**config.mk**
```make
export PLATFORM = asap7
export DESIGN_NAME = pipe_downsizer
export DESIGN_NICKNAME = d
export VERILOG_FILES = /design/src/rtl/pipe_downsizer.sv
export SDC_FILE = /design/constraint.sdc
export NUM_CORES = 1
export LEC_CHECK = 0
export ABC_AREA = 1
export BUFFER_PORTS_ARGS = -buffer_cell BUFx2_ASAP7_75t_R
export CELL_PAD_IN_SITES_DETAIL_PLACEMENT = 0
export CELL_PAD_IN_SITES_GLOBAL_PLACEMENT = 1
export CORE_MARGIN = 1
export CORE_UTILIZATION = 35
export CORNER = TC
export CTS_CLUSTER_SIZE = 12
export DETAILED_ROUTE_END_ITERATION = 10
export HOLD_SLACK_MARGIN = 2.0
export PLACE_DENSITY = 0.68
export SYNTH_ARGS = -nofsm -noshare
export SYNTH_HDL_FRONTEND = slang
export SYNTH_SLANG_ARGS = --single-unit
```
**constraint.sdc**
```tcl
# times in ps, capacitances in fF
create_clock -name clk -period 5040 [get_ports clk]
set_input_delay 252 -clock clk [delete_from_list [all_inputs] [get_ports clk]]
set_output_delay 252 -clock clk [all_outputs]
set_load 2 [all_outputs]
```
**src/rtl/pipe_downsizer.sv**
```systemverilog
// Wide-to-narrow stream converter: one WIDTH_IN word in, WIDTH_IN/WIDTH_OUT beats out, lane 0 first.
// Define PIPE_DOWNSIZER_OUT_REG_EN to put a registered skid slice (pipe_adapter) on the downstream port.

`ifdef PIPE_DOWNSIZER_OUT_REG_EN
module pipe_adapter #(
    parameter int WIDTH = 65
) (
    input  logic             clk,
    input  logic             rst,
    input  logic             s_valid,
    input  logic [WIDTH-1:0] s_data,
    output logic             s_ready,
    output logic             m_valid,
    output logic [WIDTH-1:0] m_data,
    input  logic             m_ready
);
    logic             out_valid_q, out_valid_d;
    logic [WIDTH-1:0] out_data_q, out_data_d;
    logic             skid_valid_q, skid_valid_d;
    logic [WIDTH-1:0] skid_data_q, skid_data_d;

    // s_ready depends only on the skid flop, so nothing combinational crosses the slice
    assign s_ready = !skid_valid_q;
    assign m_valid = out_valid_q;
    assign m_data  = out_data_q;

    always_comb begin
        out_valid_d  = out_valid_q;
        out_data_d   = out_data_q;
        skid_valid_d = skid_valid_q;
        skid_data_d  = skid_data_q;
        if (!out_valid_q || m_ready) begin
            if (skid_valid_q) begin
                out_valid_d  = 1'b1;
                out_data_d   = skid_data_q;
                skid_valid_d = 1'b0;
            end else begin
                out_valid_d = s_valid;
                if (s_valid) begin
                    out_data_d = s_data;
                end
            end
        end else if (s_valid && s_ready) begin
            skid_valid_d = 1'b1;
            skid_data_d  = s_data;
        end
    end

    always_ff @(posedge clk or posedge rst) begin
        if (rst) begin
            out_valid_q  <= 1'b0;
            out_data_q   <= '0;
            skid_valid_q <= 1'b0;
            skid_data_q  <= '0;
        end else begin
            out_valid_q  <= out_valid_d;
            out_data_q   <= out_data_d;
            skid_valid_q <= skid_valid_d;
            skid_data_q  <= skid_data_d;
        end
    end
endmodule
`endif

module pipe_downsizer #(
    parameter int WIDTH_IN  = 512,
    parameter int WIDTH_OUT = 64
) (
    input  logic                 clk,
    input  logic                 rst,
    input  logic                 us_valid,
    input  logic [WIDTH_IN-1:0]  us_data,
    output logic                 us_ready,
    output logic                 ds_valid,
    output logic [WIDTH_OUT-1:0] ds_data,
    output logic                 ds_last,
    input  logic                 ds_ready
);
    localparam int RATIO = WIDTH_IN / WIDTH_OUT;
    localparam int CNT_W = (RATIO > 1) ? $clog2(RATIO) : 1;
    localparam logic [CNT_W-1:0] LAST_LANE = CNT_W'(RATIO - 1);

    generate
        if (RATIO < 2 || RATIO * WIDTH_OUT != WIDTH_IN) begin : g_bad_ratio
            $error("pipe_downsizer: WIDTH_IN must be an integer multiple (>=2) of WIDTH_OUT");
        end
    endgenerate

    typedef enum logic {
        S_IDLE,
        S_EMIT
    } state_t;

    state_t                state_q, state_d;
    logic [CNT_W-1:0]      cnt_q, cnt_d;
    logic [WIDTH_IN-1:0]   hold_q, hold_d;

    logic [WIDTH_OUT-1:0]  lanes [RATIO];
    logic                  emit_valid;
    logic                  emit_last;
    logic [WIDTH_OUT-1:0]  emit_data;
    logic                  int_ready;
    logic                  us_hs;
    logic                  beat_hs;

    for (genvar i = 0; i < RATIO; i++) begin : g_lane
        assign lanes[i] = hold_q[i*WIDTH_OUT +: WIDTH_OUT];
    end

    assign emit_valid = (state_q == S_EMIT);
    assign emit_last  = emit_valid && (cnt_q == LAST_LANE);
    assign emit_data  = lanes[cnt_q];

    // Only combinational ready path: a new word may land in the same cycle the last lane leaves
    assign us_ready = !rst && ((state_q == S_IDLE) || ((cnt_q == LAST_LANE) && int_ready));
    assign us_hs    = us_valid && us_ready;
    assign beat_hs  = emit_valid && int_ready;

`ifdef PIPE_DOWNSIZER_OUT_REG_EN
    logic                 slice_s_ready;
    logic [WIDTH_OUT:0]   slice_m_data;

    pipe_adapter #(
        .WIDTH (WIDTH_OUT + 1)
    ) u_out_slice (
        .clk     (clk),
        .rst     (rst),
        .s_valid (emit_valid),
        .s_data  ({emit_last, emit_data}),
        .s_ready (slice_s_ready),
        .m_valid (ds_valid),
        .m_data  (slice_m_data),
        .m_ready (ds_ready)
    );

    assign int_ready = slice_s_ready;
    assign ds_last   = slice_m_data[WIDTH_OUT];
    assign ds_data   = slice_m_data[WIDTH_OUT-1:0];
`else
    assign int_ready = ds_ready;
    assign ds_valid  = emit_valid;
    assign ds_last   = emit_last;
    assign ds_data   = emit_data;
`endif

    always_comb begin
        state_d = state_q;
        cnt_d   = cnt_q;
        hold_d  = hold_q;
        case (state_q)
            S_IDLE: begin
                if (us_hs) begin
                    hold_d  = us_data;
                    cnt_d   = '0;
                    state_d = S_EMIT;
                end
            end
            S_EMIT: begin
                if (beat_hs) begin
                    if (cnt_q != LAST_LANE) begin
                        cnt_d = cnt_q + CNT_W'(1);
                    end else if (us_hs) begin
                        hold_d = us_data;
                        cnt_d  = '0;
                    end else begin
                        cnt_d   = '0;
                        state_d = S_IDLE;
                    end
                end
            end
            default: begin
                cnt_d   = '0;
                state_d = S_IDLE;
            end
        endcase
    end

    always_ff @(posedge clk or posedge rst) begin
        if (rst) begin
            state_q <= S_IDLE;
            cnt_q   <= '0;
            hold_q  <= '0;
        end else begin
            state_q <= state_d;
            cnt_q   <= cnt_d;
            hold_q  <= hold_d;
        end
    end
endmodule

```
# Word level (Yosys, flattened, before mapping)
# Index checks and enable logic that the tools add are counted.
classes:
  n_addsub: 1
  order_cmp: 1
  n_eq_ne: 5
  muxes: 15
  n_bitwise: 2
  reduce_logical: 9
ops:
  columns: ["cell", "n"]
  rows:
  - ["$mux W512", 3]
  - ["$pmux W512 S2", 1]
  - ["$bmux W64 S3", 1]
  - ["$mux W64", 2]
  - ["$mux W3", 3]
  - ["$pmux W3 S2", 1]
  - ["$logic_and A1 B1 Y1", 5]
  - ["$ge A4 B4 Y1 const B", 1]
  - ["$ne A2 B2 Y1 const B", 2]
  - ["$not A3 Y4", 1]
  - ["$reduce_and A2 Y1", 2]
  - ["$add A3 B1 Y3 const B", 1]
  - ["$eq A3 B3 Y1 const B", 1]
  - ["$mux W1", 3]
  - ["$ne A3 B3 Y1 const B", 1]
  - ["$ne A2 B1 Y1 const B", 1]
  - ["$pmux W1 S2", 1]
  - ["$logic_not A1 Y1", 1]
  - ["$logic_or A1 B1 Y1", 1]
  - ["$not A1 Y1", 1]
word_totals:
  ff_bits: 516
  in_bits: 516
  out_inout_bits: 67
  word_cells: 36

# Depth between registers and ports, before layout
# Gate-level depths: netlist of the first run.
logic_depth:
  depth_word: 9
  depth_mapped: 9
  mapped_depth_nobuf: 6

# Worst setup path after synthesis of the first run
# OpenSTA, ideal clock, no wires.
synth_timing:
  path_type: "input to register"
  from: "input rst"
  to: "register hold_q[499]"
  setup_time_ps: 8.8
  arrival_time_ps: 2252.7
  t_required_ps: 5031.2
  setup_slack_ps: 2778.6
  stages: 6
  n_path_buf: 2
  cell_sequence: "INVx1 -> NAND2x2 -> BUFx12f -> BUFx6f -> OAI21x1 -> NAND2x2"
synth_via:
  elab_chain_len: 7
synth_rtl:
  columns: ["item", "line_no", "source"]
  rows:
  - ["start: declaration", "70", "input logic rst,"]
  - ["$logic_not A1 Y1 (no source line) (*)", null, null]
  - ["$logic_and A1 B1 Y1 (*)", "115", "assign us_ready = !rst && ((state_q == S_IDLE) || ((cnt_q == LAST_LANE) && int_ready));"]
  - ["$logic_and A1 B1 Y1 (*)", "116", "assign us_hs = us_valid && us_ready;"]
  - ["$mux W512 (*)", null, null]
  - ["$mux W512 (2 in series)", null, null]
  - ["$pmux W512 S2 (*)", null, null]
  - ["end signal: assignment", "186", "hold_q <= hold_d;"]
  - ["end: declaration", "96", "logic [WIDTH_IN-1:0] hold_q, hold_d;"]
# Mark *: on every way between the ends. The rest lies on a longest branch, timed or not. The select of a mux whose other input is x is not followed.
# A chain may end at the register's enable or synchronous reset.

# Worst setup path in the final report of the first run
layout_timing:
  from: "register cnt_q[0]"
  to: "output ds_data[9]"
layout_via:
  elab_chain_len: 4
layout_rtl:
  columns: ["item", "line_no", "source"]
  rows:
  - ["start: declaration", "95", "logic [CNT_W-1:0] cnt_q, cnt_d;"]
  - ["start signal: assignment", "185", "cnt_q <= cnt_d;"]
  - ["$not A3 Y4 (implied by the code)", "112", "assign emit_data = lanes[cnt_q];"]
  - ["$bmux W64 S3", "112", null]
  - ["$mux W64 (implied by the code) (2 in series)", "112", null]
  - ["end: declaration", "75", "output logic [WIDTH_OUT-1:0] ds_data,"]
# No other way between the ends. The select of a mux whose other input is x is not followed.

==> results of run 1 <==
==> layout make-up <==
class	instances	area share (%)
Multi-Input combinational cell	2260	45.2
Sequential cell	516	33.7
Timing Repair Buffer	637	8.85
Inverter	518	3.94
Tie cell	516	3.89
Clock buffer	49	2.58
Tap cell	353	1.77
Clock inverter	2	0.0503
==> power breakdown <==
part | switching, W | internal [W]
registers | 0.0000286 | 0.000196
logic | 0.000258 | 0.000153
clock network | 0.0000481 | 0.0000632
==> synth_stat cells (2+ instances only) <==
| cell type | count |
|---|---|
| BUFx3_ASAP7_75t_R | 30 |
| INVx1_ASAP7_75t_R | 517 |
| NAND3x1_ASAP7_75t_R | 513 |
| AND2x2_ASAP7_75t_R | 2 |
| NAND2x1_ASAP7_75t_R | 568 |
| NAND2x2_ASAP7_75t_R | 12 |
| DFFASRHQNx1_ASAP7_75t_R | 516 |
| OAI21x1_ASAP7_75t_R | 643 |
| NOR2x1_ASAP7_75t_R | 3 |
| BUFx4_ASAP7_75t_R | 7 |
| BUFx6f_ASAP7_75t_R | 7 |
| AOI21x1_ASAP7_75t_R | 131 |
| AO21x1_ASAP7_75t_R | 128 |
| OA21x2_ASAP7_75t_R | 258 |
| BUFx2_ASAP7_75t_R | 227 |
| BUFx5_ASAP7_75t_R | 3 |
| BUFx12f_ASAP7_75t_R | 52 |
==> worst max-delay path, cell delays in order, from the launching register on <==
cell and delay, ps:
DFFASRHQNx1_ASAP7_75t_R 54, BUFx3_ASAP7_75t_R 81, INVx4_ASAP7_75t_R 123, BUFx3_ASAP7_75t_R 95, BUFx3_ASAP7_75t_R 93, OA21x2_ASAP7_75t_R 45, OA21x2_ASAP7_75t_R 23, OAI21x1_ASAP7_75t_R 14
NAND2x1_ASAP7_75t_R 32, BUFx2_ASAP7_75t_R 29
==> metrics by stage <==
stage	cells	total power [W]	hold WS [ps]	setup WS, ps
final	4851	0.000748	64.0	4045
after floorplan	4136	0.000577	63.1	2779
after global placement	4794	0.000633	64.1	4147
after CTS	4845	0.000747	64.3	4032
after global routing	4851	0.000779	66.1	4005
after detailed placement	4794	0.000635	64.6	4152
==> flip-flops by register name (all words and copies together) (netlist names) <==
name and count:
ds_valid 1, cnt_q 3, hold_q 512
==> path summary, 6_finish.rpt <==
check                             from  slack, ps  cells past startpoint     endpoint
max                           cnt_q[0]       4045                      9   ds_data[9]
min                        hold_q[340]         64                      3  hold_q[340]
max reg2reg                   cnt_q[2]       4235                      9  hold_q[221]
min reg2reg                hold_q[340]         64                      3  hold_q[340]
max in group asynchronous          rst       4574                      4   hold_q[36]
min in group asynchronous          rst        186                      2  hold_q[361]
==> cell families after synthesis <==
kind of cell | Yosys count | synth area share [%]
other | 1 | 0.00849
buffers and inverters | 844 | 11.2
AO/OA/AOI/OAI | 1160 | 24.8
AND/OR/NAND/NOR | 1100 | 26.1
flip-flops | 516 | 38.0
==> metal layers <==
layer  share of wire, %  up-vias  global-route usage, %
M6                    0        0                      0
M3                   43     2122                   18.5
M1                    -    12900                      -
M5                  2.8        0                   1.76
M4                   11      389                   3.69
M2                   44    20900                   28.3
M7                    0        -                      0
==> results.txt, run 1 <==
The number of endpoints with negative hold slack in the final report is 0. The final number of max-transition violations came out at 70. Cells fill 39.7% of the core in the end. The total of hold buffers inserted after clock tree synthesis is 0. In the final layout, the multi-input gates occupy 262 sq um. The number of buffers on the longest clock path is 3. Detailed routing placed a total of 6280 um of wire on M3. The worst-case clock skew is 11.3 ps. The run finished, with violations left. The worst slew margin relative to its limit is -8.76%.

Across the whole layout, storage elements account for 196 sq um. The total negative slack is 0 ps. The initial utilization of the core area, before any placement, comes to 35.3%. Along the worst path, the maximum fanout reaches 93.

Setup violations remaining at the end of the flow were counted as 0. The count of H-tree levels built during CTS is 2. The I/O pin count is 583. Max-cap violations in this run came to 0. The element type at the critical path start is a register. TritonCTS created 48 clock buffers. The final-layout fill cell count came out at 7310. 0 antenna diodes ended up in the layout.

Clock latency on the worst-skew pair, taken at its later pin, is 104 ps. The floorplan step defined a die boundary enclosing 1630 sq um. The post-detailed-placement cell area came out at 562 sq um. The total global-route track usage is 10.6%. Clock-pin slew was measured on the worst setup and hold paths at 12 ps. In this run the power density over the cells is 1290 nW/um^2. After detailed routing, the number of vias per cell comes to 7.49. The leakage power summed over all cells is 357 nW. The mean instance size in the synthesized netlist came out at 0.142 sq um. The DRC marker count from the first detailed-route iteration came out at 743. Summing the sequential cell areas from Yosys gives 38.0% of the chip area.

The type of the worst setup path is register to output pin. The post-cts resize count is 0. VDD sags by at most 0.440 mV. For the pin with the worst max-slew slack, the measured transition is 348 ps. Wire segments on M4 add up to 1570 um in the final route. The number of clock sinks is 516. The wire length on M2 came out at 6420 um. The layout-stage area growth over the synthesis result came out at 12.6%. The number of library cell types mapped by synthesis came out at 21. The share of the synthesized area in the top cell type came out at 38.0%.

The number of iterations in the first detailed-routing pass is 6. The DRC violations left came out at 0. Sorting the synthesized cells by area gives the leading types as DFFASRHQNx1_ASAP7_75t_R, NAND3x1_ASAP7_75t_R, OAI21x1_ASAP7_75t_R. The global-route congestion overflow total came out at 0.

The worst setup path is captured at an output pin. The number of placement rows came out at 141. In the finished design, the share of the clock period the worst path needs comes to 19.7%. Entering global routing, the biggest net connects 147 pins. The final RePlAce weighted congestion is 0.564. The via count is 36400. The first-pass GRT wire length is 21000 um. The floorplan die height came out at 40.4 um. The TritonCTS clock tree is done. The number of instances in the synthesized netlist came out at 3621. The tree is rooted in a BUFx8_ASAP7_75t_R.

The routed design could run at a clock period as short as 995 ps. The maximum achievable frequency is 1.00 GHz. Input and output buffers added on the ports amount to 582. The required time at the endpoint of the critical path is 4788 ps. The buffers inserted during post-CTS setup optimization came out at 0.

The number of nets in the final layout came out at 5013. The top cell types in the final layout, fill and taps aside, are OAI21x1_ASAP7_75t_R, BUFx2_ASAP7_75t_R, NAND2x1_ASAP7_75t_R. For the worst setup path, the data arrival time is 743 ps. Setup repair after global routing left no endpoint under its margin. The fraction of synthesis flops using an asynchronous set or reset pin is 100%. Leaving out fill and tap cells, the most frequent cell in the layout is OAI21x1_ASAP7_75t_R. The total length of routed wires came out at 14700 um. The design area came out at 580 sq um. The routed wirelength normalized by instance count came out at 3.03 um.

The number of global-route vias before repair is 32000. The final reports fail on max-slew violations. The total of warnings raised by yosys came out at 1. The remaining number of nets flagged by the antenna check after routing is 0. The post-synthesis cell area came out at 515 sq um.

After legalization and detailed placement, the total HPWL measured 10100 um. The number of storage elements in the synthesis netlist is 516. The min-delay analysis places its worst path in the category register to register. In the synthesized netlist the dominant register cell turns out to be DFFASRHQNx1_ASAP7_75t_R.

The core area came out at 1460 sq um. Summed over all instances, the cell type with the most area after synthesis is DFFASRHQNx1_ASAP7_75t_R. The fraction of final layout cells with drive strength greater than 1 is 21.5%.

In this run the horizontal extent of the chip is 40.4 um.
Power figures use the tool's default switching activity.
==> run 2: changes to the inputs <==
--- a/config.mk
+++ b/config.mk
@@ -15,7 +15,7 @@
 export CTS_CLUSTER_SIZE = 12
 export DETAILED_ROUTE_END_ITERATION = 10
 export HOLD_SLACK_MARGIN = 2.0
-export PLACE_DENSITY = 0.68
+export PLACE_DENSITY = 0.7
 export SYNTH_ARGS = -nofsm -noshare
 export SYNTH_HDL_FRONTEND = slang
 export SYNTH_SLANG_ARGS = --single-unit
==> constraint.sdc (replaced) <==
# times in ps, capacitances in fF
create_clock -name clk -period 910 [get_ports clk]
set_input_delay 45.5 -clock clk [delete_from_list [all_inputs] [get_ports clk]]
set_output_delay 45.5 -clock clk [all_outputs]
set_load 2 [all_outputs]
==> run 2 against run 1 <==
  * The run still ends with max-slew violations unresolved
  * Setup slack worse by 3900 ps
  * Non-clock buffer count is 1533 higher
  * Clock power rose to 5.6 times the previous value
  * Register-to-register slack worse by 4000 ps
  * Clock skew decreased by 0.077 ps
  * Via count increased by 19%
  * Global-route usage grew 0.20 points
  * Largest power group unchanged
==> results.txt, run 2 (synthesized netlist as in run 1, its figures left out) <==
The number of CTS-inserted buffers came out at 48 (unchanged). The total length of routed wires came to 15200 um (+3.5%). The element type at the critical path start is a register. The library cell used most frequently in the layout, excluding fill and tap cells, is BUFx2_ASAP7_75t_R. The fraction of final layout cells with drive strength greater than 1 is 41.4% (+20 points). The worst slew margin relative to its limit is -15.0% (-6.3 points).

The total of hold buffers inserted after clock tree synthesis is 972 (+972). The worst register-to-register path begins at cnt_q[2]. The number of placement rows is 141 (unchanged). The number of max-cap violations is 0 (unchanged). The clock latency on the worst-skew pair is 104 ps (about the same). The arrival time of data at the critical path endpoint was 683 ps (-61 ps). The final antenna diode count came out at 0 (unchanged). The routed wirelength normalized by instance count is 2.38 um (-21%). The via-per-instance ratio came out at 6.75 (-9.9%). The post-detailed-placement cell area came out at 563 sq um (+0.14%). The post-cts resize count came out at 0 (unchanged). The tightest min-delay check is of the primary input to register type. The cell area power density came out at 6170 nW/um^2 (+380%). The count of buffers from port buffering was 582 (unchanged). The HPWL after detailed placement came out at 9950 um (-1.1%). The worst register-to-register path ends at hold_q[507]. The floorplan die height is 40.4 um (unchanged). The worst-case clock skew is 11.2 ps (-0.0769 ps). The slew at the pin closest to its max-slew limit came out at 368 ps (+20.0 ps). Timing would allow up to 1.37 GHz. The leakage power summed over all cells was 494 nW (+38%). The final number of max-transition violations came to 78 (+11%).

The storage element area came to 196 sq um (unchanged). The instance count along the most critical hold path came to 5 (+2). The remaining number of nets flagged by the antenna check after routing is 0 (unchanged). The number of clock sinks came out at 516 (unchanged). The flip-flop count of the largest register, all copies and words added was 512 (unchanged).

The worst ir drop on vdd was 2.36 mV (+440%). The number of failing setup endpoints in the final timing report came out at 0 (unchanged). The library cells used most frequently in the layout, excluding fill and tap cells, are BUFx2_ASAP7_75t_R, OAI21x1_ASAP7_75t_R, NAND2x1_ASAP7_75t_R. The required time at the endpoint of the critical path is 865 ps (-3924 ps). The final RePlAce weighted congestion is 0.564 (about the same).

The design area is 693 sq um (+19%). The global-route congestion overflow total came out at 0 (unchanged). The run finished, with violations left. The total die area is 1630 sq um (unchanged). The number of global-route vias before repair is 36800 (+15%). The via count is 43100 (+19%).

The core area is 1460 sq um (unchanged). Setup repair after global routing left no endpoint under its margin. The initial core utilization is 35.3% (unchanged). The total negative slack is 0 ps (unchanged). The reg2reg setup slack came out at 219 ps (-4016 ps). The area taken by multi-input logic gates is 262 sq um (unchanged).

The number of nets in the final layout is 6546 (+31%). The layout-stage area growth over the synthesis result is 34.4%. In the finished design, the share of the clock period the worst path needs comes to 80.0%. The cell count of the worst reg-to-reg path is 8 (-1). The TritonCTS clock tree is done. The critical path endpoint category is an output pin. The count of H-tree levels built during CTS is 2 (unchanged).

The clock slew seen by the registers of the worst setup and hold paths came out at 14 ps (+2 ps). By startpoint and endpoint, the worst setup path is classified as register to output pin. The startpoint identified for the worst hold timing path is us_data[134]. For hold timing, the worst endpoint is hold_q[134]. The I/O pin count came to 583 (unchanged). The maximum number of pins on one net before global-route repair is 185 (+26%). The final-layout fill cell count is 7524 (+2.9%). The DRC marker count from the first detailed-route iteration came out at 776 (+4.4%). The shortest period the worst path allows came out at 728 ps.

The floorplan die width was 40.4 um (unchanged). The first-pass GRT wire length came out at 21800 um (+3.9%). The DRC violations left is 0 (unchanged). The total global-route track usage is 10.8% (+0.20 points). The register bank with the most flops is hold_q. The number of endpoints with negative hold slack in the final report came to 0 (unchanged).

The buffers inserted during post-CTS setup optimization is 0 (unchanged). The final reports fail on max-slew violations. The number of iterations in the first detailed-routing pass is 5 (-1). The highest fanout seen on the critical path came out at 96 (+3.2%). The number of buffers on the longest clock path came out at 3 (unchanged).

The tree is rooted in a BUFx8_ASAP7_75t_R.
==> run 2: changes by cell type in the layout (fill, tap and decap cells not counted), sizes merged <==
cell,delta
BUF,+1533
==> run 2: area by class of cell <==
class                      count  share of cell area [%]
tap                          353                    1.49
timing repair buffer        2170                    23.6
multi-input combinational   2260                    37.9
clock inverter                 2                  0.0421
clock buffer                  49                    2.16
inverter                     518                    3.31
tie                          516                    3.26
sequential                   516                    28.2
==> run 2: worst max path at each step <==
stage          depth (start not counted)          end     start
3_3_place_gp                           8  hold_q[504]  cnt_q[2]
4_1_cts                                6   ds_data[6]  cnt_q[0]
2_1_floorplan                          6  hold_q[499]       rst
3_5_place_dp                           8  hold_q[504]  cnt_q[2]
5_1_grt                                6   ds_data[6]  cnt_q[0]
6_report                               6   ds_data[6]  cnt_q[0]
==> run 2: power by group <==
group	leakage, nW	switching (W)	internal (W)
Sequential	86.5	0.000147	0.00109
Clock	24.1	0.000271	0.000350
Combinational	384	0.00147	0.000946
==> run 2: critical path, cell delays in order, from the launching register on <==
cell	delay (ps)
DFFASRHQNx1_ASAP7_75t_R	136
BUFx6f_ASAP7_75t_R	81
BUFx3_ASAP7_75t_R	111
OA21x2_ASAP7_75t_R	51
OAI21x1_ASAP7_75t_R	22
NAND2x1_ASAP7_75t_R	31
BUFx2_ASAP7_75t_R	28
==> run 2: per-layer routing <==
metal	global-route usage, %	wire (um)
M6	0	0
M7	0	0
M2	28.2	6260
M5	1.97	447
M4	3.02	1580
M3	19.8	6910
==> run 2: through the flow <==
stage	hold slack [ps]	std cells	setup WS, ps	utilization (%)	total power, W
final	7.88	6384	182	47.5	0.00427
after global routing	1.94	6384	171	47.5	0.00445
after global placement	64.1	4800	270	38.6	0.00351
after floorplan	41.9	4136	88.2	-	0.00318
after CTS	-38.8	5823	221	44.5	0.00423
after detailed placement	64.7	4800	270	38.6	0.00352
==> run 3: changes to the inputs <==
--- a/config.mk
+++ b/config.mk
@@ -5,7 +5,7 @@
 export SDC_FILE = /design/constraint.sdc
 export NUM_CORES = 1
 export LEC_CHECK = 0
-export ABC_AREA = 1
+export ABC_AREA = 0
 export BUFFER_PORTS_ARGS = -buffer_cell BUFx2_ASAP7_75t_R
 export CELL_PAD_IN_SITES_DETAIL_PLACEMENT = 0
 export CELL_PAD_IN_SITES_GLOBAL_PLACEMENT = 1
==> constraint.sdc (replaced) <==
# times in ps, capacitances in fF
create_clock -name clk -period 680 [get_ports clk]
set_input_delay 34 -clock clk [delete_from_list [all_inputs] [get_ports clk]]
set_output_delay 34 -clock clk [all_outputs]
set_load 2 [all_outputs]
==> run 3 against run 2 <==
  * The flow still finishes with violations (max-slew violations)
  * Setup slack worse by 89 ps
  * Register-to-register slack worse by 56 ps
  * Combinational power increased by 4%
  * Clock power up 30%
==> results.txt, run 3 <==
The flip-flop count of the largest register, all copies and words added came out at 512 (unchanged). The floorplan die height came out at 35.8 um (-11%). The flow ran to the end, but the final reports show violations. The total of warnings raised by yosys is 1 (unchanged). The number of max-cap violations is 0 (unchanged).

Based on the critical path, the design can be clocked at up to 1.70 GHz. Setup repair after global routing left no endpoint under its margin. The instance count along the most critical hold path is 5 (unchanged). The global-route congestion overflow total came to 0 (unchanged). The count of H-tree levels built during CTS came out at 2 (unchanged). The synthesized-area fraction occupied by xor and xnor cells is 0.0801% (+0.080 points). The adder-cell area share of the yosys netlist came out at 0% (unchanged). The power share of the clock group came out at 15.5% (+1.0 points).

The combinational fraction of design power is 48.5% (-8.1 points). The buffers inserted during post-CTS setup optimization came out at 0 (unchanged). The final-layout fill cell count is 5841 (-22%). In this run the critical register-to-register path is launched from cnt_q[0]. The number of endpoints with negative hold slack in the final report is 0 (unchanged). The critical path in this run is classified as register to output pin. The number of library cell types mapped by synthesis came to 22 (+4.8%). The number of nets in the final layout was 5536 (-15%).

The M4 layer usage reported by global route is 3.06% (+0.033 points). The total length of routed wires is 12200 um (-20%). The total die area came out at 1280 sq um (-21%). Tracing the worst setup path back leads to its startpoint at cnt_q[0].

The DRC violations left is 0 (unchanged). The number of storage elements in the synthesis netlist is 516 (unchanged). The worst hold path belongs to the class primary input to register. The number of iterations in the first detailed-routing pass is 4 (-1).

The filler-free cell count of the finished design came out at 5330 (-17%). Ranked by total cell area, the synthesized netlist is headed by DFFASRHQNx1_ASAP7_75t_R, OA21x2_ASAP7_75t_R, OR3x1_ASAP7_75t_R. The initial core utilization came out at 35.4% (+0.12 points). The number of placed instances with taps included is 4104 (-14%). The HPWL after detailed placement came out at 7780 um (-22%).

The synthesized design spends more area on one cell type than any other, namely DFFASRHQNx1_ASAP7_75t_R. The number of global-route vias before repair is 31000 (-16%). Counting stages on the worst path, the most repeated cell is BUFx6f_ASAP7_75t_R. The number of failing setup endpoints in the final timing report came to 0 (unchanged). The clock latency on the worst-skew pair is 99 ps (-5 ps). The number of CTS-inserted buffers came out at 48 (unchanged). The top cell types in the final layout, fill and taps aside, are BUFx2_ASAP7_75t_R, INVx1_ASAP7_75t_R, DFFASRHQNx1_ASAP7_75t_R, TIEHIx1_ASAP7_75t_R. After layout, the worst path uses 86.4% of the clock period. The logic depth of the worst setup path including buffers is 6 (unchanged).

Walking the worst path, the cells encountered are BUFx6f -> BUFx6f -> NAND2x1 -> OA211x2 -> OR4x1 -> BUFx2. The commonest cells after synthesis are INVx1_ASAP7_75t_R, DFFASRHQNx1_ASAP7_75t_R, OA21x2_ASAP7_75t_R, OR3x1_ASAP7_75t_R, NAND2x1_ASAP7_75t_R. The slew at the pin closest to its max-slew limit is 391 ps (+23.3 ps). The final antenna diode count is 0 (unchanged).

The number of buffers on the longest clock path is 3 (unchanged). In the synthesized netlist the dominant register cell turns out to be DFFASRHQNx1_ASAP7_75t_R. The via count is 36100 (-16%). The reg2reg setup slack came out at 164 ps (-56 ps).

After global routing, the most crowded layer is M2. The highest fanout seen on the critical path was 102 (+6.3%). TritonCTS built the clock tree. The worst setup path is launched from a register. The floorplan die width came out at 35.8 um (-11%). The via-per-instance ratio is 6.77 (+0.23%). The final number of max-transition violations is 96 (+23%). The final reports fail on max-slew violations. The basic-gate share of the synthesized area counting and, or, nand and nor cells was 18.8% (-7.3 points).

The last element of the critical path is ds_data[10]. After synthesis, the largest family of logic cells by area is compound AO/OA/AOI/OAI gates. The sequential cell fraction of total power came out at 36.0% (+7.2 points). The post-synthesis cell area came to 400 sq um (-22%).

The shortest period the worst path allows came out at 587 ps. The remaining number of nets flagged by the antenna check after routing is 0 (unchanged). The number of clock sinks came out at 516 (unchanged). The leakage power summed over all cells is 418 nW (-15%). The library cell used most frequently in the layout, excluding fill and tap cells, is BUFx2_ASAP7_75t_R.

The count of buffers from port buffering is 582 (unchanged). The clock slew seen by the registers of the worst setup and hold paths is 12 ps (-2 ps). The maximum number of pins on one net before global-route repair is 173 (-6.5%). The delay of the slowest cell on the worst path is 91 ps (-45 ps).

The I/O pin count is 583 (unchanged). STA classifies the critical path endpoint as an output pin. The register bank with the most flops is hold_q.

The share of the yosys chip area belonging to registers is 48.9% (+11 points). The total global-route track usage came out at 10.8% (+0.091 points). The first-pass GRT wire length was 17600 um (-20%). The buffers plus inverters on the worst setup path is 3 (unchanged).

The final RePlAce weighted congestion is 0.557 (-1.3%). The global-route M2 utilization is 26.2% (-2.0 points). The cell area power density is 9320 nW/um^2 (+51%). The slowest stage of the critical path belongs to the cell DFFASRHQNx1_ASAP7_75t_R. The number of instances in the synthesized netlist came to 2911 (-20%). The category of cells accounting for the largest share of critical-path delay is buffers and inverters. The internal power summed over all cells is 0.00338 W (+42%). The worst ir drop on vdd was 3.49 mV (+48%). The switching power share of the total came out at 35.0% (-9.2 points). The worst slew margin relative to its limit is -22.3% (-7.3 points).

The arrival time of data at the critical path endpoint came out at 553 ps (-129 ps). The power spent charging and discharging nets came out at 0.00182 W (-3.8%). The area taken by multi-input logic gates is 158 sq um (-40%). The required time at the endpoint of the critical path came out at 646 ps (-219 ps). The share of the synthesized area in the top cell type came out at 48.9% (+11 points). The total negative slack came out at 0 ps (unchanged). The tree is rooted in a BUFx8_ASAP7_75t_R. The fraction of final layout cells with drive strength greater than 1 is 52.3% (+11 points). The capture point of the worst reg-to-reg path is hold_q[75]. The most used standard cell by instance count after synthesis is INVx1_ASAP7_75t_R. The worst-case clock skew is 7.66 ps (-3.55 ps).

The fraction of synthesis flops using an asynchronous set or reset pin is 100% (unchanged). The complex-gate fraction of the synthesized area is 20.7% (-4.1 points). The number of placement rows was 124 (-12%).

The mean instance size in the synthesized netlist came to 0.138 sq um (-3.4%). The cell count of the worst reg-to-reg path is 8 (unchanged). The layout-stage area growth over the synthesis result is 39.3%. The M3 capacity usage during global routing came out at 21.5% (+1.7 points). The core area is 1130 sq um (-23%). The DRC marker count from the first detailed-route iteration came out at 833 (+7.3%). The storage element area came out at 196 sq um (unchanged). The routed wirelength normalized by instance count is 2.28 um (-4.2%).
run 3: how the worst min path moves through the flow:
stage	start	end	slack, ps
after floorplan	us_valid	ds_valid	41
after global placement	us_valid	ds_valid	61
after detailed placement	us_valid	ds_valid	62
after CTS	us_data[224]	hold_q[224]	-29
after global routing	us_data[510]	hold_q[510]	2
final	us_data[56]	hold_q[56]	10
run 3: area by class of cell:
class                      count  area share (%)
multi-input combinational   1622            28.4
tie                          516            4.05
timing repair buffer        1797            24.1
tap                          311            1.63
clock buffer                  49            2.69
inverter                     519            4.11
sequential                   516            35.1
run 3: cells by family after synthesis:
logic type,after synthesis
AOI/OAI and AO/OA,775
xor gates and xnor gates,2
buffers and inverters,772
DFF,516
other,1
and+or+nand+nor,845
run 3: power groups by stage:
| stage | clock, W | sequential (W) | combinational (W) |
|---|---|---|---|
| floorplan | 0 | 0.00186 | 0.00207 |
| global placement | 0 | 0.00189 | 0.00236 |
| detailed placement | 0 | 0.00189 | 0.00237 |
| CTS | 0.000814 | 0.00187 | 0.00247 |
| global route | 0.000843 | 0.00190 | 0.00264 |
| finish | 0.000806 | 0.00187 | 0.00252 |
run 3: repair_timing:
item	4_1_cts	5_1_grt
hold buffers	831	344
endpoints found under the setup margin	0	0
endpoints found under the hold margin	638	174
run 3: metal layers:
metal / routed length [um] / vias up / share of wire [%]
M7: 0 / - / 0
M4: 1340 / 433 / 11
M1: - / 13300 / -
M6: 0 / 0 / 0
M3: 5780 / 2337 / 48
M2: 4550 / 20000 / 37
M5: 485 / 2 / 4.0
run 3: worst register-to-register path, stage delays in order (launching register included):
cell,delay [ps]
DFFASRHQNx1_ASAP7_75t_R,92
NOR3x2_ASAP7_75t_R,25
AOI21x1_ASAP7_75t_R,14
BUFx10_ASAP7_75t_R,40
BUFx10_ASAP7_75t_R,101
BUFx24_ASAP7_75t_R,84
OR3x1_ASAP7_75t_R,112
BUFx2_ASAP7_75t_R,22
OA21x2_ASAP7_75t_R,16
run 3: stage by stage:
stage	hold WS (ps)	setup WS, ps	power (W)	cell area, sq um	util, %
2_1_floorplan	41.2	22.2	0.00392	423	-
3_3_place_gp	60.6	195	0.00424	456	40.3
3_5_place_dp	61.7	218	0.00426	456	40.4
4_1_cts	-29.2	112	0.00515	532	47.1
5_1_grt	1.94	86.6	0.00538	558	49.3
6_report	9.60	92.8	0.00519	558	49.3
